[src/rtl/marian_rst_pkg.sv]
// rtl/marian_rst_pkg.sv - shared types and default timing constants for the Marian reset sequencer
package marian_rst_pkg;

  localparam int unsigned DEF_LOCK_FILTER_CYCLES = 16;
  localparam int unsigned DEF_HOLD_CYCLES        = 32;
  localparam int unsigned DEF_STAGGER_CYCLES     = 8;
  localparam int unsigned DEF_QUIESCE_TIMEOUT    = 1024;

  typedef enum logic [2:0] {
    ST_WAIT_LOCK,
    ST_HOLD,
    ST_REL_XBAR,
    ST_REL_INFRA,
    ST_REL_CORE,
    ST_RUN,
    ST_QUIESCE
  } state_e;

  typedef enum logic [1:0] {
    CAUSE_POR     = 2'd0,
    CAUSE_NDM     = 2'd1,
    CAUSE_SW      = 2'd2,
    CAUSE_TIMEOUT = 2'd3
  } cause_e;

  // Counters only ever hold (parameter - 1), so $clog2 of the largest parameter is enough.
  function automatic int unsigned ctr_width(input int unsigned a, input int unsigned b,
                                            input int unsigned c, input int unsigned d);
    int unsigned m;
    m = a;
    if (b > m) m = b;
    if (c > m) m = c;
    if (d > m) m = d;
    return (m <= 2) ? 1 : $clog2(m);
  endfunction

endpackage

[src/rtl/marian_rst_ctr.sv]
// rtl/marian_rst_ctr.sv - loadable saturating down-counter with clear and done flag
module marian_rst_ctr #(
  parameter int unsigned    W         = 4,
  parameter logic [W-1:0]   RESET_VAL = '0
) (
  input  logic         i_clk,
  input  logic         i_rst_n,
  input  logic         i_clr,
  input  logic         i_load,
  input  logic [W-1:0] i_load_val,
  input  logic         i_en,
  output logic         o_done
);

  logic [W-1:0] r_count;

  always_ff @(posedge i_clk) begin
    if (!i_rst_n) begin
      r_count <= RESET_VAL;
    end else if (i_clr) begin
      r_count <= '0;
    end else if (i_load) begin
      r_count <= i_load_val;
    end else if (i_en && (r_count != '0)) begin
      r_count <= r_count - 1'b1;
    end
  end

  assign o_done = (r_count == '0);

endmodule

[src/rtl/marian_rst_seq.sv]
// rtl/marian_rst_seq.sv - lock filter, ordered reset release, quiesce-before-reset for ndmreset/software requests
module marian_rst_seq
  import marian_rst_pkg::*;
#(
  parameter int unsigned LockFilterCycles = DEF_LOCK_FILTER_CYCLES,
  parameter int unsigned HoldCycles       = DEF_HOLD_CYCLES,
  parameter int unsigned StaggerCycles    = DEF_STAGGER_CYCLES,
  parameter int unsigned QuiesceTimeout   = DEF_QUIESCE_TIMEOUT
) (
  input  logic       clk_i,
  input  logic       rst_ni,
  input  logic       locked_i,
  input  logic       ndmreset_i,
  input  logic       sw_rst_req_i,
  input  logic       xbar_idle_i,
  output logic       xbar_rst_no,
  output logic       mem_rst_no,
  output logic       periph_rst_no,
  output logic       core_rst_no,
  output logic       dbg_rst_no,
  output logic       quiesce_o,
  output logic       rst_done_o,
  output logic [1:0] rst_cause_o
);

  localparam int unsigned CW = ctr_width(LockFilterCycles, HoldCycles, StaggerCycles, QuiesceTimeout);
  localparam logic [CW-1:0] FILT_LOAD = CW'(LockFilterCycles - 1);
  localparam logic [CW-1:0] HOLD_LOAD = CW'(HoldCycles - 1);
  localparam logic [CW-1:0] STAG_LOAD = CW'(StaggerCycles - 1);
  localparam logic [CW-1:0] TMO_LOAD  = CW'(QuiesceTimeout - 1);

  state_e      r_state;
  cause_e      r_cause;
  logic        r_ndm_q;
  logic        r_xbar_rst_n;
  logic        r_mem_rst_n;
  logic        r_periph_rst_n;
  logic        r_core_rst_n;
  logic        r_dbg_rst_n;
  logic        r_quiesce;
  logic        r_rst_done;

  logic          w_filt_done;
  logic          w_ph_done;
  logic          w_tmo_done;
  logic          w_lock_lost;
  logic          w_filt_ok;
  logic          w_hold_exit;
  logic          w_xbar_exit;
  logic          w_ndm_rise;
  logic          w_run_req;
  logic          w_q_exit;
  logic [CW-1:0] w_ph_load_val;

  // Lock loss overrides every other transition, including the ones feeding the counters.
  assign w_lock_lost = !locked_i && (r_state != ST_WAIT_LOCK);
  assign w_filt_ok   = (r_state == ST_WAIT_LOCK) && locked_i && w_filt_done;
  assign w_hold_exit = (r_state == ST_HOLD) && w_ph_done && !ndmreset_i;
  assign w_xbar_exit = (r_state == ST_REL_XBAR) && w_ph_done;
  assign w_ndm_rise  = ndmreset_i && !r_ndm_q;
  assign w_run_req   = (r_state == ST_RUN) && (w_ndm_rise || sw_rst_req_i);
  assign w_q_exit    = (r_state == ST_QUIESCE) && (xbar_idle_i || w_tmo_done);

  assign w_ph_load_val = (w_hold_exit || w_xbar_exit) ? STAG_LOAD : HOLD_LOAD;

  marian_rst_ctr #(.W(CW), .RESET_VAL(FILT_LOAD)) u_filt_ctr (
    .i_clk      (clk_i),
    .i_rst_n    (rst_ni),
    .i_clr      (1'b0),
    .i_load     (!locked_i || (r_state != ST_WAIT_LOCK)),
    .i_load_val (FILT_LOAD),
    .i_en       (locked_i && (r_state == ST_WAIT_LOCK)),
    .o_done     (w_filt_done)
  );

  // Shared by HOLD and both stagger phases; saturating at zero is what freezes HOLD under ndmreset.
  marian_rst_ctr #(.W(CW), .RESET_VAL(HOLD_LOAD)) u_phase_ctr (
    .i_clk      (clk_i),
    .i_rst_n    (rst_ni),
    .i_clr      (w_lock_lost),
    .i_load     (w_filt_ok || w_q_exit || w_hold_exit || w_xbar_exit),
    .i_load_val (w_ph_load_val),
    .i_en       (r_state inside {ST_HOLD, ST_REL_XBAR, ST_REL_INFRA}),
    .o_done     (w_ph_done)
  );

  marian_rst_ctr #(.W(CW), .RESET_VAL(TMO_LOAD)) u_tmo_ctr (
    .i_clk      (clk_i),
    .i_rst_n    (rst_ni),
    .i_clr      (w_lock_lost),
    .i_load     (w_run_req),
    .i_load_val (TMO_LOAD),
    .i_en       (r_state == ST_QUIESCE),
    .o_done     (w_tmo_done)
  );

  always_ff @(posedge clk_i) begin
    if (!rst_ni) begin
      r_ndm_q <= 1'b0;
    end else begin
      r_ndm_q <= ndmreset_i;
    end
  end

  always_ff @(posedge clk_i) begin
    if (!rst_ni || w_lock_lost) begin
      r_state        <= ST_WAIT_LOCK;
      r_cause        <= CAUSE_POR;
      r_xbar_rst_n   <= 1'b0;
      r_mem_rst_n    <= 1'b0;
      r_periph_rst_n <= 1'b0;
      r_core_rst_n   <= 1'b0;
      r_dbg_rst_n    <= 1'b0;
      r_quiesce      <= 1'b0;
      r_rst_done     <= 1'b0;
    end else begin
      unique case (r_state)
        ST_WAIT_LOCK: begin
          if (w_filt_ok) begin
            r_state     <= ST_HOLD;
            r_dbg_rst_n <= 1'b1;
          end
        end
        ST_HOLD: begin
          if (w_hold_exit) begin
            r_state      <= ST_REL_XBAR;
            r_xbar_rst_n <= 1'b1;
          end
        end
        ST_REL_XBAR: begin
          if (w_ph_done) begin
            r_state        <= ST_REL_INFRA;
            r_mem_rst_n    <= 1'b1;
            r_periph_rst_n <= 1'b1;
          end
        end
        ST_REL_INFRA: begin
          if (w_ph_done) begin
            r_state      <= ST_REL_CORE;
            r_core_rst_n <= 1'b1;
          end
        end
        ST_REL_CORE: begin
          r_state    <= ST_RUN;
          r_rst_done <= 1'b1;
        end
        ST_RUN: begin
          if (w_run_req) begin
            r_state      <= ST_QUIESCE;
            r_quiesce    <= 1'b1;
            r_rst_done   <= 1'b0;
            r_core_rst_n <= 1'b0;
            r_cause      <= w_ndm_rise ? CAUSE_NDM : CAUSE_SW;
          end
        end
        ST_QUIESCE: begin
          if (w_q_exit) begin
            r_state        <= ST_HOLD;
            r_quiesce      <= 1'b0;
            r_xbar_rst_n   <= 1'b0;
            r_mem_rst_n    <= 1'b0;
            r_periph_rst_n <= 1'b0;
            if (!xbar_idle_i) begin
              r_cause <= CAUSE_TIMEOUT;
            end
          end
        end
        default: begin
          r_state <= ST_WAIT_LOCK;
        end
      endcase
    end
  end

  assign xbar_rst_no   = r_xbar_rst_n;
  assign mem_rst_no    = r_mem_rst_n;
  assign periph_rst_no = r_periph_rst_n;
  assign core_rst_no   = r_core_rst_n;
  assign dbg_rst_no    = r_dbg_rst_n;
  assign quiesce_o     = r_quiesce;
  assign rst_done_o    = r_rst_done;
  assign rst_cause_o   = r_cause;

endmodule

[config.mk]
export PLATFORM = ihp-sg13g2
export DESIGN_NAME = marian_rst_seq
export DESIGN_NICKNAME = d
export VERILOG_FILES = /design/src/rtl/marian_rst_pkg.sv /design/src/rtl/marian_rst_ctr.sv /design/src/rtl/marian_rst_seq.sv
export SDC_FILE = /design/constraint.sdc
export NUM_CORES = 1
export LEC_CHECK = 0
export ABC_AREA = 1
export ABC_CLOCK_PERIOD_IN_PS = 2000
export BUFFER_PORTS_ARGS = -buffer_cell sg13g2_buf_2
export CAP_MARGIN = 20
export CORE_MARGIN = 30
export CORE_UTILIZATION = 61
export CTS_BUF_LIST = sg13g2_buf_8
export DETAILED_ROUTE_END_ITERATION = 6
export PLACE_DENSITY = 0.83
export SETUP_SLACK_MARGIN = 0.4
export SYNTH_ARGS = -nofsm -noshare
export SYNTH_HDL_FRONTEND = slang
export SYNTH_SLANG_ARGS = --single-unit
export TNS_END_PERCENT = 50
[constraint.sdc]
create_clock -name clk_i -period 2 [get_ports clk_i]
set_clock_uncertainty 0.05 [all_clocks]
set_input_delay 0.2 -clock clk_i [delete_from_list [all_inputs] [get_ports clk_i]]
set_output_delay 0.2 -clock clk_i [all_outputs]
set_load 0.005 [all_outputs]
[ihp-sg13g2_excerpts/config.mk]
# From ihp-sg13g2/config.mk (excerpt)
# The design's config.mk overrides what is set with ?=.
export DONT_USE_CELLS += \
sg13g2_lgcp_1 \
sg13g2_sighold \
sg13g2_slgcp_1 \
sg13g2_dfrbp_2
export MIN_ROUTING_LAYER    ?= Metal2
export MAX_ROUTING_LAYER    ?= Metal5
[ihp-sg13g2_excerpts/tech.lef]
# From ihp-sg13g2/lef/sg13g2_tech.lef (excerpt)
LAYER Metal1
  TYPE ROUTING ;
  DIRECTION HORIZONTAL ;
  PITCH 0.42 ;
  WIDTH 0.16 ;
END Metal1
LAYER Metal2
  TYPE ROUTING ;
  DIRECTION VERTICAL ;
  PITCH 0.48 ;
  WIDTH 0.20 ;
END Metal2
LAYER Metal3
  TYPE ROUTING ;
  DIRECTION HORIZONTAL ;
  PITCH 0.42 ;
  WIDTH 0.20 ;
END Metal3
LAYER Metal4
  TYPE ROUTING ;
  DIRECTION VERTICAL ;
  PITCH 0.48 ;
  WIDTH 0.20 ;
END Metal4
LAYER Metal5
  TYPE ROUTING ;
  DIRECTION HORIZONTAL ;
  PITCH 0.42 ;
  WIDTH 0.20 ;
END Metal5
# From ihp-sg13g2/lef/sg13g2_stdcell.lef (excerpt)
SITE CoreSite
  CLASS CORE ;
  SIZE 0.48 BY 3.78 ;
END CoreSite
[ihp-sg13g2_excerpts/setRC.tcl]
# From ihp-sg13g2/setRC.tcl (excerpt)
# kohm/um and pF/um, for estimates until the routed wires are extracted.
set_layer_rc -layer Metal2 -resistance 2.53519E-03 -capacitance 1.69121E-04
set_layer_rc -layer Metal3 -resistance 1.54329E-03 -capacitance 1.82832E-04
set_layer_rc -layer Metal4 -resistance 6.31424E-04 -capacitance 1.66454E-04
set_layer_rc -layer Metal5 -resistance 6.84051E-04 -capacitance 8.57431E-05
set_wire_rc -signal -resistance 2.07259E-03 -capacitance 1.73072E-04
set_wire_rc -clock -resistance 2.48603E-03 -capacitance 1.44812E-04
[ihp-sg13g2_excerpts/cells.lib]
/* Parts of the Liberty data used for synthesis and timing (excerpt, values as in the source).
   Cells: for some kinds of gate, the type with the most instances after synthesis of run 1. Some
   cells of the worst setup path after layout of run 1 are included. Delay tables are given for some
   arcs of that path, cut to the rows and columns near its slews and loads. Where several tables fit
   an arc's edges, the slowest sets its delay; tables that set no delay on this path are left out.
   Further tables are examples, with their first few index points only. Everything else is left out.
   */
/* ihp-sg13g2/lib/sg13g2_stdcell_typ_1p20V_25C.lib */
library (sg13g2_stdcell_typ_1p20V_25C) {
  delay_model : table_lookup;
  capacitive_load_unit (1,pf);
  leakage_power_unit : "1pW";
  time_unit : "1ns";
  voltage_unit : "1V";
  input_threshold_pct_fall : 50;
  input_threshold_pct_rise : 50;
  nom_temperature : 25;
  nom_voltage : 1.2;
  output_threshold_pct_fall : 50;
  output_threshold_pct_rise : 50;
  slew_lower_threshold_pct_fall : 20;
  slew_lower_threshold_pct_rise : 20;
  slew_upper_threshold_pct_fall : 80;
  slew_upper_threshold_pct_rise : 80;
  operating_conditions (sg13g2_stdcell_typ_1p20V_25C) {
    process : 1;
    temperature : 25;
    voltage : 1.2;
  }
  power_lut_template (POWER_7x7ds1) {
    variable_1 : input_transition_time;
    variable_2 : total_output_net_capacitance;
  }
  lu_table_template (TIMING_DELAY_7x7ds1) {
    variable_1 : input_net_transition;
    variable_2 : total_output_net_capacitance;
  }
  power_lut_template (passive_POWER_7x1ds1) {
    variable_1 : input_transition_time;
  }
  cell (sg13g2_buf_1) {
    area : 7.2576;
    pin (X) {
      direction : "output";
      function : "A";
      max_capacitance : 0.3;
      timing () {
        related_pin : "A";
        timing_sense : positive_unate;
        timing_type : combinational;
        cell_fall (TIMING_DELAY_7x7ds1) {
          index_1 ("0.0186, 0.0966");
          index_2 ("0.001, 0.0234");
          values ( \
            "0.0526983, 0.107891", \
            "0.0854813, 0.142136" \
          );
        }
      }
    }
    pin (A) {
      direction : "input";
      capacitance : 0.00226339;
    }
  }
  cell (sg13g2_dfrbpq_1) {
    area : 48.9888;
    cell_leakage_power : 510.516;
    pin (Q) {
      direction : "output";
      function : "IQ";
      max_capacitance : 0.3;
      timing () {
        related_pin : "CLK";
        timing_sense : non_unate;
        timing_type : rising_edge;
        cell_rise (TIMING_DELAY_7x7ds1) {
          index_1 ("0.0186, 0.0966");
          index_2 ("0.001, 0.0234, 0.039");
          values ( \
            "0.156312, 0.221556, 0.264872", \
            "0.193883, 0.259702, 0.303134" \
          );
        }
      }
    }
    pin (CLK) {
      direction : "input";
      capacitance : 0.00276968;
      internal_power () {
        rise_power (passive_POWER_7x1ds1) {
          index_1 ("0.0186, 0.0966, 0.174");
          values ( \
            "0.0110468, 0.0106605, 0.0106869" \
          );
        }
      }
    }
    pin (D) {
      direction : "input";
      capacitance : 0.00141962;
    }
    pin (RESET_B) {
      direction : "input";
      capacitance : 0.00508666;
    }
    ff (IQ,IQN) {
      clear : "RESET_B'";
      clocked_on : "CLK";
      next_state : "D";
    }
  }
  cell (sg13g2_inv_1) {
    area : 5.4432;
    cell_leakage_power : 63.0032;
    pin (Y) {
      direction : "output";
      function : "!(A)";
      max_capacitance : 0.3;
      timing () {
        related_pin : "A";
        timing_sense : negative_unate;
        timing_type : combinational;
        cell_fall (TIMING_DELAY_7x7ds1) {
          index_1 ("0.0186, 0.0966");
          index_2 ("0.001, 0.0234");
          values ( \
            "0.0198838, 0.0721482", \
            "0.0396842, 0.11785" \
          );
        }
      }
    }
    pin (A) {
      direction : "input";
      capacitance : 0.00286745;
    }
  }
  cell (sg13g2_nand2_1) {
    area : 7.2576;
    cell_leakage_power : 81.2456;
    pin (Y) {
      direction : "output";
      function : "!(A*B)";
      max_capacitance : 0.3;
      internal_power () {
        related_pin : "B";
        rise_power (POWER_7x7ds1) {
          index_1 ("0.0186, 0.0966, 0.174");
          index_2 ("0.001, 0.0234");
          values ( \
            "0.00191815, 0.00206323", \
            "0.00176814, 0.00192937", \
            "0.00188254, 0.00186873" \
          );
        }
      }
    }
    pin (A) {
      direction : "input";
      capacitance : 0.00288593;
    }
    pin (B) {
      direction : "input";
      capacitance : 0.00297812;
    }
  }
  cell (sg13g2_nand2b_1) {
    area : 9.072;
    pin (Y) {
      direction : "output";
      function : "!(!A_N*B)";
      max_capacitance : 0.3;
      timing () {
        related_pin : "B";
        timing_sense : negative_unate;
        timing_type : combinational;
        cell_fall (TIMING_DELAY_7x7ds1) {
          index_1 ("0.0186, 0.0966, 0.174, 0.3294, 0.6408");
          index_2 ("0.001, 0.0234");
          values ( \
            "0.0378554, 0.132506", \
            "0.0611691, 0.167966", \
            "0.0754259, 0.198831", \
            "0.0940075, 0.24977", \
            "0.118875, 0.329258" \
          );
        }
      }
    }
    pin (A_N) {
      direction : "input";
      capacitance : 0.00224218;
    }
    pin (B) {
      direction : "input";
      capacitance : 0.00302537;
    }
  }
  cell (sg13g2_nor2_2) {
    area : 10.8864;
    pin (Y) {
      direction : "output";
      function : "!(A+B)";
      max_capacitance : 0.3;
      timing () {
        related_pin : "A";
        timing_sense : negative_unate;
        timing_type : combinational;
        cell_fall (TIMING_DELAY_7x7ds1) {
          index_1 ("0.0186, 0.0966, 0.174");
          index_2 ("0.001, 0.0234, 0.039");
          values ( \
            "0.0236448, 0.0508169, 0.0683908", \
            "0.0488899, 0.091966, 0.11369", \
            "0.0630889, 0.119788, 0.147083" \
          );
        }
      }
    }
    pin (A) {
      direction : "input";
      capacitance : 0.00580332;
    }
    pin (B) {
      direction : "input";
      capacitance : 0.00560432;
    }
  }
  cell (sg13g2_xor2_1) {
    area : 14.5152;
    pin (X) {
      direction : "output";
      function : "(A^B)";
      max_capacitance : 0.3;
      timing () {
        related_pin : "B";
        timing_sense : positive_unate;
        timing_type : combinational;
        when : "!A";
        cell_fall (TIMING_DELAY_7x7ds1) {
          index_1 ("0.0186, 0.0966, 0.174, 0.3294");
          index_2 ("0.001, 0.0234");
          values ( \
            "0.0809645, 0.141876", \
            "0.112178, 0.174534", \
            "0.133433, 0.197358", \
            "0.163567, 0.230612" \
          );
        }
      }
    }
    pin (A) {
      direction : "input";
      capacitance : 0.00574527;
    }
    pin (B) {
      direction : "input";
      capacitance : 0.00513561;
    }
  }
}
Word-level counts from Yosys, hierarchy flattened --
Index checks and enable logic that the tools add are counted.
Operators by class: add/sub/neg operators 3, equal/unequal tests 13, multiplexer cells 29, bitwise gates (word level) 1, reductions and logical operators 51
Operator list (count):
- $mux 10 | 5
- $logic_not 10->1 | 3
- $reduce_bool 10->1 | 3
- $sub 10x1->10 const B | 3
- $pmux 3 s7 | 1
- $mux 3 | 6
- $logic_and 1x1->1 | 12
- $ne 2x2->1 const B | 6
- $reduce_and 3->1 | 4
- $reduce_bool 2->1 | 6
- $reduce_bool 3->1 | 4
- $mux 5 | 2
- $pmux 1 s2 | 5
- $eq 3x3->1 const B | 3
- $logic_or 1x1->1 | 8
- $mux 2 | 4
- $eq 3x2->1 const B | 2
- $reduce_and 6->1 | 1
- $mux 1 | 5
- $logic_not 1->1 | 4
- $pmux 2 s2 | 1
- $reduce_and 2->1 | 2
- $reduce_and 4->1 | 1
- $reduce_or 2->1 | 2
- other kinds (4) | 4
Storage, ports and cells: flip-flop bits (word level) 42, input bits 6, output and inout port bits 9, word-level logic and storage cells 110

Depth between registers and ports, before layout --
Gate-level depths: netlist of run 1.
depth after elaboration 8, depth in mapped cells 13, mapped depth without buffers 13

By module --
A second synthesis of run 1 with hierarchy kept.
Unflattened totals: cell total of the unflattened synthesis 407, area, all modules 5149.3 um^2
Modules (own cells, without submodules):
- marian_rst_seq | times used 1, cells each 103, area each 1366.2 um^2, seq. area each 587.9 um^2
- marian_rst_ctr at u_tmo_ctr | times used 1, cells each 101, area each 1281.0 um^2, seq. area each 489.9 um^2
- marian_rst_ctr at u_phase_ctr | times used 1, cells each 103, area each 1261.0 um^2, seq. area each 489.9 um^2
- marian_rst_ctr at u_filt_ctr | times used 1, cells each 100, area each 1241.0 um^2, seq. area each 489.9 um^2

Worst setup path after synthesis of run 1 --
Ideal clock, no wire load.
path kind register -> register, from register u_tmo_ctr.r_count[0], to register r_cause[0], in the netlist rst_cause_o[0], library setup time 119 ps, arrival time 1273 ps, required time 1831 ps, path slack 558 ps, cell stages (with the launch flop) 10, path buffers 0, clock period less this slack 1442 ps, path through dfrbpq_1 nor2_2 nand4_1 nor4_2 nand3_1 nand2_2 nand2_2 o21ai_1 nand2_1 nor2b_1
On the way: word-level cells in the longest chain between the ends 5
Ends and longest elaborated chain:
- from (decl) | line marian_rst_ctr.sv:15 | logic [W-1:0] r_count;
- from (signal assigned) | line marian_rst_ctr.sv:23 | r_count <= i_load_val;
- from (signal assigned) | line marian_rst_ctr.sv:25 | r_count <= r_count - 1'b1;
- $logic_not 10->1 | line marian_rst_ctr.sv:29 | assign o_done = (r_count == '0);
- $logic_or 1x1->1 | line marian_rst_seq.sv:62 | assign w_q_exit = (r_state == ST_QUIESCE) && (xbar_idle_i || w_tmo_done);
- $logic_and 1x1->1 | line marian_rst_seq.sv:62
- $ne 2x2->1 (no line)
- $reduce_and 4->1 (no line)
- to (signal assigned) | line marian_rst_seq.sv:153 | r_cause <= w_ndm_rise ? CAUSE_NDM : CAUSE_SW;
- to (decl) | line marian_rst_seq.sv:33 | cause_e r_cause;
No other way between the ends. A chain may end at the register's enable or synchronous reset.

Final worst setup path of run 1 --
from register u_phase_ctr.r_count[2], to register u_phase_ctr.r_count[8]
On the way: word-level cells in the longest chain between the ends 6, elaborated cells on any way between the ends 12, classes of those cells 1 x add/sub; 2 x mux; 9 x reduce/logical
Ends and longest elaborated chain (line):
- from (decl) | marian_rst_ctr.sv:15
- from (signal assigned) | marian_rst_ctr.sv:23
- from (signal assigned) | marian_rst_ctr.sv:25
- branches (longest 6 deep; another with $sub 10x1->10)
Parallel ways; which one is timed is not known. The select of a mux whose other input is x is not followed.

Cells and area after synthesis of run 1, for the excerpt's cell types --
Cells by type:
- nand2_1 | count 51, total area 370.1 um^2
- dfrbpq_1 | count 42, total area 2057.5 um^2
- inv_1 | count 32, total area 174.2 um^2
- nand2b_1 | count 14, total area 127.0 um^2
- buf_1 | count 5, total area 36.3 um^2
- nor2_2 | count 3, total area 32.7 um^2
- xor2_1 | count 2, total area 29.0 um^2
- types not in the excerpt (17) | count 144, total area 1331.5 um^2
- total | count 293, total area 4158.4 um^2

Cell delays on the worst setup path of the routed design of run 1 --
Loads are pin plus wire capacitance. Wire resistance can move a delay away from a plain table lookup.
Start of the path: path kind register -> register, launch clock arrival 0.1700 ns
Arcs:
- dfrbpq_1 | arc CLK -> Q, edges rise -> rise, input wire delay 0.0000 ns, slew at the input 0.0274 ns, output load 0.0084 pF, cell delay 0.1821 ns
- inv_1 | arc A -> Y, edges rise -> fall, input wire delay 0.0001 ns, slew at the input 0.0441 ns, output load 0.0160 pF, cell delay 0.0670 ns
- nand2_2 | arc B -> Y, edges fall -> rise, input wire delay 0.0002 ns, slew at the input 0.0592 ns, output load 0.0115 pF, cell delay 0.0546 ns
- nor2_2 | arc A -> Y, edges rise -> fall, input wire delay 0.0001 ns, slew at the input 0.0426 ns, output load 0.0098 pF, cell delay 0.0441 ns
- nand2b_1 | arc B -> Y, edges fall -> rise, input wire delay 0.0000 ns, slew at the input 0.0358 ns, output load 0.0091 pF, cell delay 0.0565 ns
- nor2_2 | arc A -> Y, edges rise -> fall, input wire delay 0.0001 ns, slew at the input 0.0520 ns, output load 0.0222 pF, cell delay 0.0665 ns
- buf_1 | arc A -> X, edges fall -> fall, input wire delay 0.0002 ns, slew at the input 0.0526 ns, output load 0.0061 pF, cell delay 0.0797 ns
- nor3_2 | arc C -> Y, edges fall -> rise, input wire delay 0.0000 ns, slew at the input 0.0291 ns, output load 0.0240 pF, cell delay 0.1536 ns
- nand2b_1 | arc B -> Y, edges rise -> fall, input wire delay 0.0002 ns, slew at the input 0.1792 ns, output load 0.0133 pF, cell delay 0.1442 ns
- nor3_1 | arc C -> Y, edges fall -> rise, input wire delay 0.0002 ns, slew at the input 0.1049 ns, output load 0.0094 pF, cell delay 0.1592 ns
- nand2b_1 | arc B -> Y, edges rise -> fall, input wire delay 0.0000 ns, slew at the input 0.1580 ns, output load 0.0150 pF, cell delay 0.1472 ns
- xor2_1 | arc B -> X, edges fall -> fall, input wire delay 0.0001 ns, slew at the input 0.1116 ns, output load 0.0064 pF, cell delay 0.1314 ns
- nor2_1 | arc B -> Y, edges fall -> rise, input wire delay 0.0001 ns, slew at the input 0.0702 ns, output load 0.0026 pF, cell delay 0.0609 ns
At the end point: arrival time 1.5182 ns, required time 1.9978 ns, path slack 0.4796 ns

==> impl_results.md, run 1 <==
- Crit. End Element: flop
- Design Area, Final: 5075 um2
- Worst R2R Path Depth: 12
- Root Buffer: buf_8
- Clock sink count: 42
- Final WS setup: 0.4797 ns
- F_max: 657.7 MHz
- Most frequent cells in the layout: 50 x nand2_1, 42 x tiehi, 40 x dfrbpq_1
- N_taps: 0
- Placed cell area: 4598 um2
- GR Overflow Total: 0
- Most common cell after layout, fill and taps aside: nand2_1
- # fillers: 283
- Critical Path RT: 2.00 ns
- Routed vias: 2090
- Hold path depth: 3
- Hold buffers post-CTS: 0
- Hold Path Class: primary input to flop
- First-pass GRT wire length: 10970 um
- DRT antenna net count: 0
- Worst vdd ir: 0.005100 V
- Total wire length: 6985 um
- Total CTS buffers: 9
- Setup TNS: 0 ns
- PD cells: 498.0 nW/um2
- Final min period: 1.520 ns
- DP HPWL: 5168 um
- Initial antenna violation count: 0
- Post-Place Worst Slack: 0.2450 ns
- Wire length on Metal2: 4003 um
- R2r endpoint: u_phase_ctr.r_count[8]
- Vias in the first global route: 2003
- Post-Syn Area: 4159 um2
- Full die area: 20320 um2
- Synth unique cells: 24
- Measured slew at the worst slew-check pin: 0.2135 ns
- Die Span Y: 142.6 um
- Core area: 6516 um2
- DRT Pass-1 Iters: 4
- All-Layer GR Usage: 4.792%
- Layout area overhead: 22.03%
- Final net count: 389
- Clk Latency, worst-skew pair: 0.17 ns
- H-tree Lvls: 3
- Port Buffers: 14
- RSZ-0062 raised after global routing: yes
- R2R setup slack: 0.48 ns
- Post-route insts no fill: 387
- Worst-path clk slew: 0.03 ns
- Hold Fails Final Rpt: 0
- Maxcap violations: 0
- Inserted Diodes: 0
- Multi-input logic area: 1918 um2
- Critical R2R Launch: u_phase_ctr.r_count[2]
- Register area share after synthesis: 49.48%
- Final core occ: 77.89%
- Slew Viols, Final: 0
- WL/cell: 18.05 um
- Avg Inst Size Synth: 14.19 um2
- DR iter-0 viols: 165
- CTS Buffer Depth: 2
- Number of vias per cell: 5.401
- Pwr Total: 2.527 mW
- Status: completed
- Final period util: 76.02%
- Min-delay src: ndmreset_i
- Max-slew headroom: 91.48%
- Yosys warns: 1
- Crit Path Max Fanout: 5
- Share of cells above drive strength 1: 12.14%
- CTS tree: done
- Final Setup Violations: 0
- Syn Inst Count: 293
- Final Hold Slack: 0.1498 ns
- Leakage: 118.1 nW
- DRC Markers: 0
- Hold EP: r_ndm_q
- CP arrival: 1.52 ns
- Number of synthesized register bits: 42
- Initial Utilization: 63.83%
- Cells after DPL: 350
- Register area: 2061 um2
- Die W: 142.6 um
- Largest net degree at the start of global routing: 9
- Critical path type: flop to flop
- Metal3 Routed Length: 2715 um
- I/O pins: 15
- Worst setup SP type: flop
- Pins over their fanout limit: 0
- # rows: 21
- Metal4 WL post-DR: 265 um
- Global placement routability congestion: 0.4758
layer usage:
| metal | vias up | GRT usage (%) | part of all wire (%) |
|---|---|---|---|
| Metal5 | - | 0 | 0 |
| Metal4 | 0 | 0 | 3.8 |
| Metal3 | 50 | 6.977 | 39 |
| Metal2 | 892 | 12.87 | 57 |
| Metal1 | 1148 | - | - |
layout make-up:
class                   instances  area share, %
clock buffers                   9          4.183
clock inverters                 6         0.6435
inverters                      34          3.790
multi-input cells             211          37.79
flip-flops and latches         42          40.61
tie cells                      42          6.006
repair buffers                 43          6.972
power breakdown:
group | switching, mW | internal, mW | total [mW]
Clock | 0.214 | 0.339 | 0.553
Sequential | 0.0733 | 1.30 | 1.37
Combinational | 0.367 | 0.237 | 0.604
Total | 0.654 | 1.87 | 2.53
worst max-delay path by stage:
stage / cells past startpoint / from / to
2_1_floorplan: 9 / u_tmo_ctr.r_count[0] / rst_cause_o[0]
3_3_place_gp: 9 / u_tmo_ctr.r_count[0] / u_tmo_ctr.r_count[1]
3_5_place_dp: 9 / u_tmo_ctr.r_count[0] / u_tmo_ctr.r_count[8]
4_1_cts: 11 / u_phase_ctr.r_count[1] / u_phase_ctr.r_count[8]
5_1_grt: 13 / u_phase_ctr.r_count[1] / r_state[1]
6_report: 12 / u_phase_ctr.r_count[2] / u_phase_ctr.r_count[8]
state kept, by name, indices dropped and copies added, names as in the netlist, 2 cells and up:
name / count
r_state: 3
u_filt_ctr.r_count: 10
u_phase_ctr.r_count: 10
rst_cause_o: 2
u_tmo_ctr.r_count: 10
cell families after synthesis:
| group | share of synthesized area (%) |
|---|---|
| xor+xnor | 2.443 |
| buf+inv | 5.410 |
| flops | 49.48 |
| other cells | 0.1745 |
| compound gates | 10.29 |
| simple gates | 32.20 |
synthesized netlist by cell type, drive strengths merged:
library cell | number | area, um2
xor2 | 2 | 29.03
inv | 34 | 188.7
a221oi | 1 | 14.52
nor2 | 33 | 250.4
o21ai | 14 | 127.0
dfrbpq | 42 | 2058
buf | 5 | 36.29
nor4 | 3 | 43.55
nand2 | 53 | 391.9
nand4 | 8 | 87.09
nor2b | 8 | 72.58
tiehi | 1 | 7.258
a22oi | 6 | 65.09
nor3 | 13 | 117.9
a21oi | 23 | 208.7
a21o | 1 | 12.70
nand3 | 26 | 235.9
xnor2 | 5 | 72.58
nand2b | 14 | 127.0
nand3b | 1 | 12.70
what timing repair did:
| item | CTS | global route |
|---|---|---|
| pin swaps | 4 | 13 |
| setup endpoints to repair | 20 | 23 |
| resized for setup | 3 | 10 |
| setup buffers | 8 | 14 |
worst max-delay path, cell delays in order (launching register included):
cell      delay (ns)
dfrbpq_1        0.18
inv_1           0.07
nand2_2         0.05
nor2_2          0.04
nand2b_1        0.06
nor2_2          0.07
buf_1           0.08
nor3_2          0.15
nand2b_1        0.14
nor3_1          0.16
nand2b_1        0.15
xor2_1          0.13
nor2_1          0.06
(Power assumes the default switching activity.)
==> run 2: changes to the inputs <==
ABC_CLOCK_PERIOD_IN_PS = 1400   (was 2000)
clock period = 1.4 ns   (was 2 ns; I/O delays follow)
==> impl_results.md, run 2 (synthesis gave the netlist of run 1 again) <==
- PD cells: 699.0 nW/um2
- CTS Buffer Depth: 2
- Final Hold Slack: 0.09972 ns
- Inserted Diodes: 0
- F_max: 663.0 MHz
- I/O pins: 15
- Worst vdd ir: 0.01552 V
- Port Buffers: 14
- Pins over their fanout limit: 0
- Slew Viols, Final: 0
- N_taps: 0
- Initial Utilization: 63.83%
- Failing checks: negative setup slack
- CTS tree: done
- All-Layer GR Usage: 5.279%
- Final net count: 414
- Worst-path clk slew: 0.03 ns
- RSZ-0062 raised after global routing: yes
- Leakage: 107.3 nW
- DP HPWL: 5585 um
- Placed cell area: 4837 um2
- Post-route insts no fill: 412
- Core area: 6516 um2
- Measured slew at the worst slew-check pin: 0.2151 ns
- Max-slew headroom: 91.42%
- R2R setup slack: -0.11 ns
- Global placement routability congestion: 0.4768
- Clk Latency, worst-skew pair: 0.17 ns
- Critical Path RT: 1.41 ns
- Final period util: 107.7%
- Hold Path Class: primary input to flop
- DRT antenna net count: 0
- # fillers: 256
- Maxcap violations: 0
- Root Buffer: buf_8
- Crit Path Max Fanout: 4
- Initial antenna violation count: 0
- Total wire length: 7789 um
- Number of vias per cell: 5.597
- Largest regs: u_filt_ctr.r_count: 10 flops, u_phase_ctr.r_count: 10 flops, u_tmo_ctr.r_count: 10 flops
- Layout area overhead: 29.93%
- First-pass GRT wire length: 12250 um
- Final core occ: 82.93%
- Final min period: 1.508 ns
- Most frequent cells in the layout: 42 x nand2_1, 42 x tiehi, 39 x dfrbpq_1
- GR Overflow Total: 0
- Critical path type: flop to flop
- Status: complete, but fails checks
- Crit. End Element: flop
- Final Setup Violations: 20
- WL/cell: 18.91 um
- H-tree Lvls: 3
- Hold buffers post-CTS: 0
- Share of cells above drive strength 1: 20.63%
- DRC Markers: 0
- Total CTS buffers: 9
- Vias in the first global route: 2192
- DRT Pass-1 Iters: 4
- Die W: 142.6 um
- Pwr Total: 3.777 mW
- Full die area: 20320 um2
- Die Span Y: 142.6 um
- CP arrival: 1.51 ns
- Clock sink count: 42
- Design Area, Final: 5403 um2
- Cells after DPL: 376
- Routed vias: 2306
- Final WS setup: -0.1082 ns
- # rows: 21
- DR iter-0 viols: 197
- Largest net degree at the start of global routing: 9
- Hold Fails Final Rpt: 0
- Worst setup SP type: flop
## run 2: critical path: stages (launching register included)
cell and delay (ns):
dfrbpq_2 0.19, nor2_2 0.08, nand2_2 0.07, nor2_2 0.08, nand2b_1 0.10, nor2_2 0.11, inv_2 0.06, a22oi_1 0.10
nand2_1 0.08, nor2_1 0.06, nand3_1 0.16, buf_2 0.14, nor2_2 0.07, nor3_2 0.04
## run 2: what timing repair did
| item | 4_1_cts | 5_1_grt |
|---|---|---|
| endpoints found under the setup margin | 41 | 41 |
| pin swaps | 9 | 20 |
| setup buffers | 12 | 9 |
| resized for setup | 10 | 37 |
## run 2: worst paths after layout
check	startpoint	to	cells after the start
worst max-delay path	u_phase_ctr.r_count[1]	r_state[2]	13
worst min-delay path	ndmreset_i	r_ndm_q	3
worst max register to register	u_phase_ctr.r_count[1]	r_state[2]	13
worst min register to register	u_phase_ctr.r_count[9]	u_phase_ctr.r_count[9]	2
## run 2: per-layer routing
layer	track usage (%)	wire, um	share of wire (%)
Metal4	0	353	4.5
Metal3	7.576	3042	39
Metal2	14.32	4392	56
Metal5	0	0	0
## run 2: area by class of cell
| type | instances | area [um2] | area share, % |
|---|---|---|---|
| timing repair buffer | 68 | 573.4 | 10.61 |
| clock buffer | 9 | 212.3 | 3.929 |
| multi-input combinational | 211 | 2010 | 37.21 |
| inverter | 34 | 206.8 | 3.828 |
| clock inverter | 6 | 32.66 | 0.6044 |
| tie | 42 | 304.8 | 5.641 |
| sequential | 42 | 2063 | 38.18 |
## run 2: report_power, final
part	total (mW)	internal, mW	switching [mW]
sequential	1.95	1.85	0.0943
clock	0.808	0.485	0.323
combinational	1.02	0.404	0.618
total	3.78	2.74	1.04
## run 2: through the flow
step / setup WS [ns] / setup TNS (ns)
floorplan: -0.03928 / -0.1628
global placement: 0.02396 / 0
detailed placement: -0.04118 / -0.1941
CTS: 0.002557 / 0
global route: -0.1800 / -3.138
finish: -0.1082 / -0.7092
==> run 3: changes to the inputs <==
PLACE_DENSITY = not set   (was 0.83)
PLACE_DENSITY_LB_ADDON = 0.3   (was not set)
==> impl_results.md, run 3 (synthesis gave the netlist of run 1 again) <==
- Leakage: 94.14 nW
- Total wire length: 9430 um
- WL/cell: 21.19 um
- Layout area overhead: 37.96%
- Inserted Diodes: 0
- CTS Buffer Depth: 2
- Critical path type: flop to flop
- Share of cells above drive strength 1: 24.27%
- DRT Pass-1 Iters: 4
- Crit. End Element: flop
- Final net count: 447
- Most frequent cells in the layout: 69 x buf_1, 43 x nand2_1, 42 x tiehi
- Initial Utilization: 63.83%
- R2R setup slack: -0.06 ns
- Cell breakdown of the critical path: nor2_2 -> nand2_2 -> nor2_2 -> nand2b_1 -> nor2_2 -> buf_2 -> nand3_1 -> buf_2 -> nand2_2 -> buf_2 -> nor3_2 -> buf_8 -> nor2_2 -> nor2b_1 -> nand2_1
- Status: complete, but fails checks
- Hold Fails Final Rpt: 0
- Most common cell after layout, fill and taps aside: buf_1
- Final period util: 104.4%
- Worst setup SP type: flop
- Clk Latency, worst-skew pair: 0.17 ns
- Pins over their fanout limit: 0
- GR Overflow Total: 0
- Post-route insts no fill: 445
- DP HPWL: 5448 um
- # fillers: 214
- Full die area: 20320 um2
- RSZ-0062 raised after global routing: yes
- F_max: 684.4 MHz
- Wire length on Metal2: 5215 um
- Cells after DPL: 371
- Routed vias: 2599
- Number of vias per cell: 5.840
- DRT antenna net count: 0
- Slew Viols, Final: 0
- Root Buffer: buf_8
- First-pass GRT wire length: 12940 um
- Final min period: 1.461 ns
- Max-slew headroom: 90.87%
- Pwr Total: 3.969 mW
- Critical Path RT: 1.40 ns
- CTS tree: done
- Maxcap violations: 0
- Largest regs: u_filt_ctr.r_count: 10 flops, u_phase_ctr.r_count: 10 flops, u_tmo_ctr.r_count: 10 flops
- Initial antenna violation count: 0
- Core area: 6516 um2
- Metal4 WL post-DR: 950 um
- CP arrival: 1.47 ns
- Failing checks: negative setup slack
- Top cell by count, worst path: nor2_2
- PD cells: 691.8 nW/um2
- Largest net degree at the start of global routing: 9
- Setup TNS: -0.5047 ns
- Metal3 Routed Length: 3257 um
- # rows: 21
- Worst-path clk slew: 0.03 ns
- N_taps: 0
- Worst vdd ir: 0.009277 V
- Vias in the first global route: 2277
- Total CTS buffers: 9
- Clock sink count: 42
- DR iter-0 viols: 261
- Design Area, Final: 5737 um2
- I/O pins: 15
- Final Hold Slack: 0.1154 ns
- DRC Markers: 0
- Die Span Y: 142.6 um
- Port Buffers: 14
- Final WS setup: -0.06114 ns
- Critical path's largest stage delay: 0.18 ns
- Global placement routability congestion: 0.4759
- Hold Path Class: primary input to flop
- Die W: 142.6 um
- Placed cell area: 4794 um2
- H-tree Lvls: 3
- Crit Path Max Fanout: 7
- All-Layer GR Usage: 5.538%
- Measured slew at the worst slew-check pin: 0.2288 ns
- Final Setup Violations: 19
- Critical-path top delay cell: dfrbpq_2
## run 3: cell count changes in the layout (fill, tap and decap cells not counted), moves of 4 or more
cell      change
buf_1        +31
dfrbpq_1      -7
dfrbpq_2      +7
inv_1         -4
inv_2         +4
nor2_1        -4
nor2_2        +4
## run 3: what timing repair did
action / in CTS / in global routing
pin swaps: 23 / 37
hold buffers: 0 / 0
setup buffers: 34 / 25
gates cloned: 0 / 0
setup endpoints to repair: 41 / 41
gates resized for setup: 30 / 42
## run 3: where the power goes
| group | switching (mW) | total, mW | internal (mW) |
|---|---|---|---|
| Combinational | 0.692 | 1.19 | 0.497 |
| Clock | 0.315 | 0.799 | 0.485 |
| Sequential | 0.118 | 1.98 | 1.86 |
## run 3: stage by stage
| step | worst slack [ns] | util [%] |
|---|---|---|
| after floorplan | -0.03928 | - |
| after global placement | -0.02451 | 73.57 |
| after detailed placement | -0.06598 | 73.57 |
| after CTS | 0.008100 | 82.85 |
| after global routing | -0.1660 | 88.05 |
| final | -0.06114 | 88.05 |
## run 3: path summary, 6_finish.rpt
path | startpoint | cells after the start | end
worst max-delay path | u_phase_ctr.r_count[0] | 15 | u_phase_ctr.r_count[3]
worst max register to register | u_phase_ctr.r_count[0] | 15 | u_phase_ctr.r_count[3]
worst min register to register | u_phase_ctr.r_count[9] | 2 | u_phase_ctr.r_count[9]
worst min-delay path | ndmreset_i | 3 | r_ndm_q
## run 3: layout make-up
class	instances	area (um2)	share of cell area (%)
clock buffers	9	212.3	3.700
clock inverters	6	32.66	0.5693
inverters	34	214.1	3.732
multi-input cells	211	2067	36.02
flip-flops and latches	42	2076	36.18
tie cells	42	304.8	5.313
repair buffers	101	831.0	14.48
## run 3: critical path, delay by kind of cell, from the launching register on
family                 cells  cell delay [ns]
buffers and inverters      4             0.40
flip-flops                 1             0.18
AND/OR/NAND/NOR           11             0.73
## run 3: per-layer routing
layer | part of all wire, % | global-route usage, % | vias to the layer above
Metal5 | 0.064 | 0 | -
Metal4 | 10 | 0 | 2
Metal3 | 35 | 7.822 | 196
Metal2 | 55 | 15.18 | 1135
Metal1 | - | - | 1266
